`config.mk`:
```
export PLATFORM = asap7
export DESIGN_NAME = alu_operand_loader
export DESIGN_NICKNAME = d
export VERILOG_FILES = /design/src/rtl/alu_operand_loader.sv
export SDC_FILE = /design/constraint.sdc
export NUM_CORES = 1
export LEC_CHECK = 0
export ABC_AREA = 1
export BUFFER_PORTS_ARGS = -buffer_cell BUFx2_ASAP7_75t_R
export CORE_MARGIN = 3
export CORE_UTILIZATION = 53
export CORNER = TC
export DETAILED_ROUTE_END_ITERATION = 8
export GPL_TIMING_DRIVEN = 0
export PLACE_DENSITY = 0.8
export SETUP_SLACK_MARGIN = 10.0
export SYNTH_ARGS = -nofsm -noshare
export SYNTH_HDL_FRONTEND = slang
export SYNTH_SLANG_ARGS = --single-unit
```
`constraint.sdc`:
```
# times in ps, capacitances in fF
create_clock -name clk -period 313 [get_ports clk]
set_clock_uncertainty 10 [all_clocks]
set_input_delay 15.65 -clock clk [delete_from_list [all_inputs] [get_ports clk]]
set_output_delay 15.65 -clock clk [all_outputs]
set_load 1 [all_outputs]
```
`src/rtl/alu_operand_loader.sv`:
```
// ---------------------------------------------------------------------------
// alu_operand_loader
//
// Front-end for a 4-bit combinational ALU. Operand A, operand B and a 3-bit
// opcode arrive one nibble per load strobe on din and are held stable on the
// ALU input pins. One cycle after the opcode is captured, the ALU result and
// flags are registered. Completion is reported with a sticky valid and a
// one-cycle done pulse. An illegal opcode raises err, and completed
// operations are counted.
//
// Parameters:
//   N_OPS  number of legal opcodes; sel values >= N_OPS are flagged illegal
//   CNT_W  width of the completed-operation counter (wraps)
//
// Ports:
//   clk         in   system clock, all state on rising edge
//   rst         in   synchronous active-high reset (beats clr and load)
//   din[3:0]    in   nibble bus: operand, or opcode in din[2:0]
//   load        in   strobe consuming din in the capture states
//   clr         in   synchronous abort back to S_A (beats load)
//   alu_a[3:0]  out  registered operand A to the ALU
//   alu_b[3:0]  out  registered operand B to the ALU
//   alu_sel[2:0] out registered opcode to the ALU
//   alu_result[7:0], alu_carry, alu_zero  in  combinational ALU outputs
//   result[7:0], carry, zero  out  registered ALU outputs
//   err         out  last completed operation used an illegal opcode
//   valid       out  sticky: result/flags are valid
//   done        out  one-cycle pulse when a result is registered
//   busy        out  high in S_B, S_OP and S_EXEC
//   op_count    out  completed-operation counter
// ---------------------------------------------------------------------------
module alu_operand_loader #(
    parameter int N_OPS = 6,
    parameter int CNT_W = 8
) (
    input  logic             clk,
    input  logic             rst,
    input  logic [3:0]       din,
    input  logic             load,
    input  logic             clr,
    output logic [3:0]       alu_a,
    output logic [3:0]       alu_b,
    output logic [2:0]       alu_sel,
    input  logic [7:0]       alu_result,
    input  logic             alu_carry,
    input  logic             alu_zero,
    output logic [7:0]       result,
    output logic             carry,
    output logic             zero,
    output logic             err,
    output logic             valid,
    output logic             done,
    output logic             busy,
    output logic [CNT_W-1:0] op_count
);

    typedef enum logic [2:0] {
        S_A,
        S_B,
        S_OP,
        S_EXEC,
        S_DONE
    } state_t;

    // Widened copy of N_OPS so the illegal-opcode compare has matching widths.
    localparam logic [31:0] N_OPS_W = 32'(N_OPS);

    state_t           state_q, state_d;
    logic [3:0]       a_q, a_d;
    logic [3:0]       b_q, b_d;
    logic [2:0]       sel_q, sel_d;
    logic [7:0]       result_q, result_d;
    logic             carry_q, carry_d;
    logic             zero_q, zero_d;
    logic             err_q, err_d;
    logic             valid_q, valid_d;
    logic             done_q, done_d;
    logic [CNT_W-1:0] count_q, count_d;

    // Next-state and datapath update. Everything holds by default; done is
    // the only output that falls back to zero so that it pulses for a single
    // cycle. clr wins over load, and an abort in S_EXEC skips the result
    // update entirely because the S_EXEC branch is never reached.
    always_comb begin
        state_d  = state_q;
        a_d      = a_q;
        b_d      = b_q;
        sel_d    = sel_q;
        result_d = result_q;
        carry_d  = carry_q;
        zero_d   = zero_q;
        err_d    = err_q;
        valid_d  = valid_q;
        done_d   = 1'b0;
        count_d  = count_q;

        if (clr) begin
            state_d = S_A;
        end else begin
            case (state_q)
                // S_DONE behaves like S_A on load: a new operation starts and
                // the previous result is no longer reported as valid.
                S_A, S_DONE: begin
                    if (load) begin
                        a_d     = din;
                        valid_d = 1'b0;
                        state_d = S_B;
                    end
                end
                S_B: begin
                    if (load) begin
                        b_d     = din;
                        state_d = S_OP;
                    end
                end
                S_OP: begin
                    if (load) begin
                        sel_d   = din[2:0];
                        state_d = S_EXEC;
                    end
                end
                // The ALU is combinational on the held operands, so its
                // outputs are already settled during this single cycle.
                S_EXEC: begin
                    result_d = alu_result;
                    carry_d  = alu_carry;
                    zero_d   = alu_zero;
                    err_d    = ({29'd0, sel_q} >= N_OPS_W);
                    valid_d  = 1'b1;
                    done_d   = 1'b1;
                    count_d  = count_q + CNT_W'(1);
                    state_d  = S_DONE;
                end
                default: begin
                    state_d = S_A;
                end
            endcase
        end
    end

    // State and datapath registers with synchronous reset; reset clears
    // every output and discards any partially collected operands.
    always_ff @(posedge clk) begin
        if (rst) begin
            state_q  <= S_A;
            a_q      <= '0;
            b_q      <= '0;
            sel_q    <= '0;
            result_q <= '0;
            carry_q  <= 1'b0;
            zero_q   <= 1'b0;
            err_q    <= 1'b0;
            valid_q  <= 1'b0;
            done_q   <= 1'b0;
            count_q  <= '0;
        end else begin
            state_q  <= state_d;
            a_q      <= a_d;
            b_q      <= b_d;
            sel_q    <= sel_d;
            result_q <= result_d;
            carry_q  <= carry_d;
            zero_q   <= zero_d;
            err_q    <= err_d;
            valid_q  <= valid_d;
            done_q   <= done_d;
            count_q  <= count_d;
        end
    end

    assign alu_a    = a_q;
    assign alu_b    = b_q;
    assign alu_sel  = sel_q;
    assign result   = result_q;
    assign carry    = carry_q;
    assign zero     = zero_q;
    assign err      = err_q;
    assign valid    = valid_q;
    assign done     = done_q;
    assign op_count = count_q;
    assign busy     = (state_q == S_B) || (state_q == S_OP) || (state_q == S_EXEC);

endmodule

```
==> impl_metrics.toml <==
[die]
dieArea_um2 = 167
chipWidth_um = 12.9
die_h_um = 12.9
design.portCount = 51
placementRows = 24
core_um2 = 44.4
initial_core_util_pct = 57.0

[yosys]
synth_cells = 203
synth_comb_area_leader = "compound AO/OA/AOI/OAI gates"
netlist_area_um2 = 25.3
synth_area_per_cell_um2 = 0.125
synthDistinctLibCells = 22
ys_seq_elements = 35
synth_fa_ha_area_share_pct = 0
synth-simple-area-share_pct = 23.9
synth_compound_area_share_pct = 24.6
yosys-top-cells-area = "DFFHQNx1 40%, AOI21x1 9.2%, INVx1 6.7%"
synth_xor_area_share_pct = 0.633
syn_nets = 221
synth.yosys.warnings = 1
synth_top_cell_by_area = "DFFHQNx1"
synth.top_cell.area_share_pct = 40.3
yosysSeqAreaShare_pct = 40.3

[sta]
slew_viol_final = 0
fmax_mhz = 4020
finalCritPeriodShare_pct = 79.4
grt_setup_unrepaired = "false"
hold_slack_ps = 2.75
finalHoldViolCount = 0
worst_slew_pin_slew_ps = 63.7
finalSetupTns_ps = 0
period_needed_ps = 248
setup_violations = 0
maxSlewHeadroom_pct = 80.1

[global_routing]
grt_pass1_wl_um = 919
grt_pass1_vias = 1854
grt_max_degree = 11
grt_use_total_pct = 4.38
grt_overflow = 0

[layout]
num_antenna_cells = 0
area_growth_pct = 32.3
final_layout_size_suffix_gt1_share_pct = 42.7
nNetsFinal = 312

[detailed_routing]
via_per_inst = 5.58
drc_errors = 0
vias = 1915
wirelength_um = 584
wl_per_cell_um = 1.70
drtPass1Iterations = 2
ant_nets = 0
drt_iter0_markers = 53

[setup_path]
crit_type = "reg -> reg"
critPathLaunchType = "flop"
crit_fanout = 8
startpoint = "state_q[2]$_SDFFE_PP0P_"
crit_required_ps = 344
r2r_start = "state_q[2]$_SDFFE_PP0P_"
worst_setup_path_end_kind = "flop"
crit_arrival_ps = 280

[clock_tree]
clk_pin_slew_worst_paths_ps = 34
ctsResizeCount = 0
root_buffer = "BUFx2"
clkLatencyLatePin_ps = 53
cts_buffers = 5
cts_tree = "done"
cts_sinks = 35
cts_buffer_depth = 2
cts_htree_levels = 2

[worst_hold_path]
hp-start = "din[1]"
hp-class = "in -> reg"

[status]
outcome = "complete, no violations"

[place]
dp_hpwl_um = 459
io_buffers = 49
place_congestion = 0.508

[pwr]
ir_worst_vdd_v = 0.00201
power_density_mw_per_mm2 = 7230
power_leakage_nw = 30.6

[run]
maxCapViolations = 0
[critical path: stages (launching register included)]
cell and delay (ps):
DFFHQNx1 76, INVx2 21, NOR2x1 27, NAND2x2 23
NOR2x2 24, NAND2x1 25, OAI21x1 17, NOR2x2 12
[flip-flops by register name, indices dropped and copies added, names as in the netlist]
name and cells:
valid 1, done 1, alu_b 4, op_count 8
alu_sel 3, err 1, carry 1, state_q 3
result 8, alu_a 4, zero 1
[cells in the mapped netlist]
| cell | instances |
|---|---|
| BUFx2 | 2 |
| XOR2x2 | 1 |
| NOR3x1 | 2 |
| AO21x1 | 13 |
| NOR2x2 | 5 |
| OA21x2 | 6 |
| AND3x1 | 9 |
| OR3x1 | 7 |
| DFFHQNx1 | 35 |
| AOI21x1 | 20 |
| NAND2x2 | 5 |
| OAI21x1 | 13 |
| BUFx12f | 1 |
| BUFx3 | 2 |
| NAND2x1 | 13 |
| INVx1 | 39 |
| NOR2x1 | 15 |
| INVx3 | 2 |
| AOI211x1 | 3 |
| INVx2 | 4 |
| OA211x2 | 1 |
| AND2x2 | 5 |
[per-layer routing]
layer | wire length, um | GRT usage (%)
M3 | 256 | 8.01
M4 | 80 | 3.37
M5 | 38 | 1.90
M6 | 0 | 0
M7 | 0 | 0
M2 | 208 | 8.33
[stage by stage]
step                setup WS (ps)  instances  utilization (%)  instance area [um2]  total power [mW]
floorplan                    84.0        203                -                 25.3             0.156
global placement             67.2        300             68.2                 30.3             0.165
detailed placement           67.0        300             68.2                 30.3             0.165
CTS                          65.6        341             75.1                 33.4             0.242
global route                 52.1        343             75.5                 33.5             0.249
finish                       64.5        343             75.5                 33.5             0.242
[timing repair]
| item | CTS | global route |
|---|---|---|
| setup buffers | 0 | 0 |
| setup endpoints to repair | 0 | 0 |
| hold buffers | 33 | 2 |
| hold endpoints to repair | 29 | 2 |
[cells in the final DEF (no fill, tap or decap), types with 6 or more instances in the layout]
master,n
BUFx2,92
INVx1,39
DFFHQNx1,35
AOI21x1,20
NOR2x1,15
NAND2x1,13
AO21x1,13
OAI21x1,13
AND3x1,9
OR3x1,7
OA21x2,6
[cells by family after synthesis]
| family | after synthesis |
|---|---|
| buffers and inverters | 50 |
| xor gates and xnor gates | 1 |
| and+or+nand+nor | 61 |
| AOI/OAI and AO/OA | 56 |
| DFF | 35 |
[cell type report]
cell class | count | area (um2)
sequential | 35 | 10.2
timing repair buffer | 84 | 6.12
fill | 249 | 10.9
inverter | 45 | 2.08
tap | 48 | 1.40
buffer | 5 | 0.583
multi-input combinational | 118 | 12.5
clock buffer | 8 | 0.671
[where the power goes]
group          internal (mW)  total, mW  switching [mW]
registers              0.134      0.135         0.00140
logic                 0.0150     0.0314          0.0163
clock network         0.0309     0.0760          0.0451
[worst paths after layout]
check | endpoint | slack (ps) | cells after the start
hold reg to reg | result[1]$_SDFFE_PP0P_ | 41 | 1
setup / recovery | op_count[5]$_SDFFE_PP0P_ | 65 | 7
setup reg to reg | op_count[5]$_SDFFE_PP0P_ | 65 | 7
hold / removal | alu_sel[1]$_SDFFE_PP0P_ | 3 | 5
No activity file was read; power rests on OpenSTA's default activity.
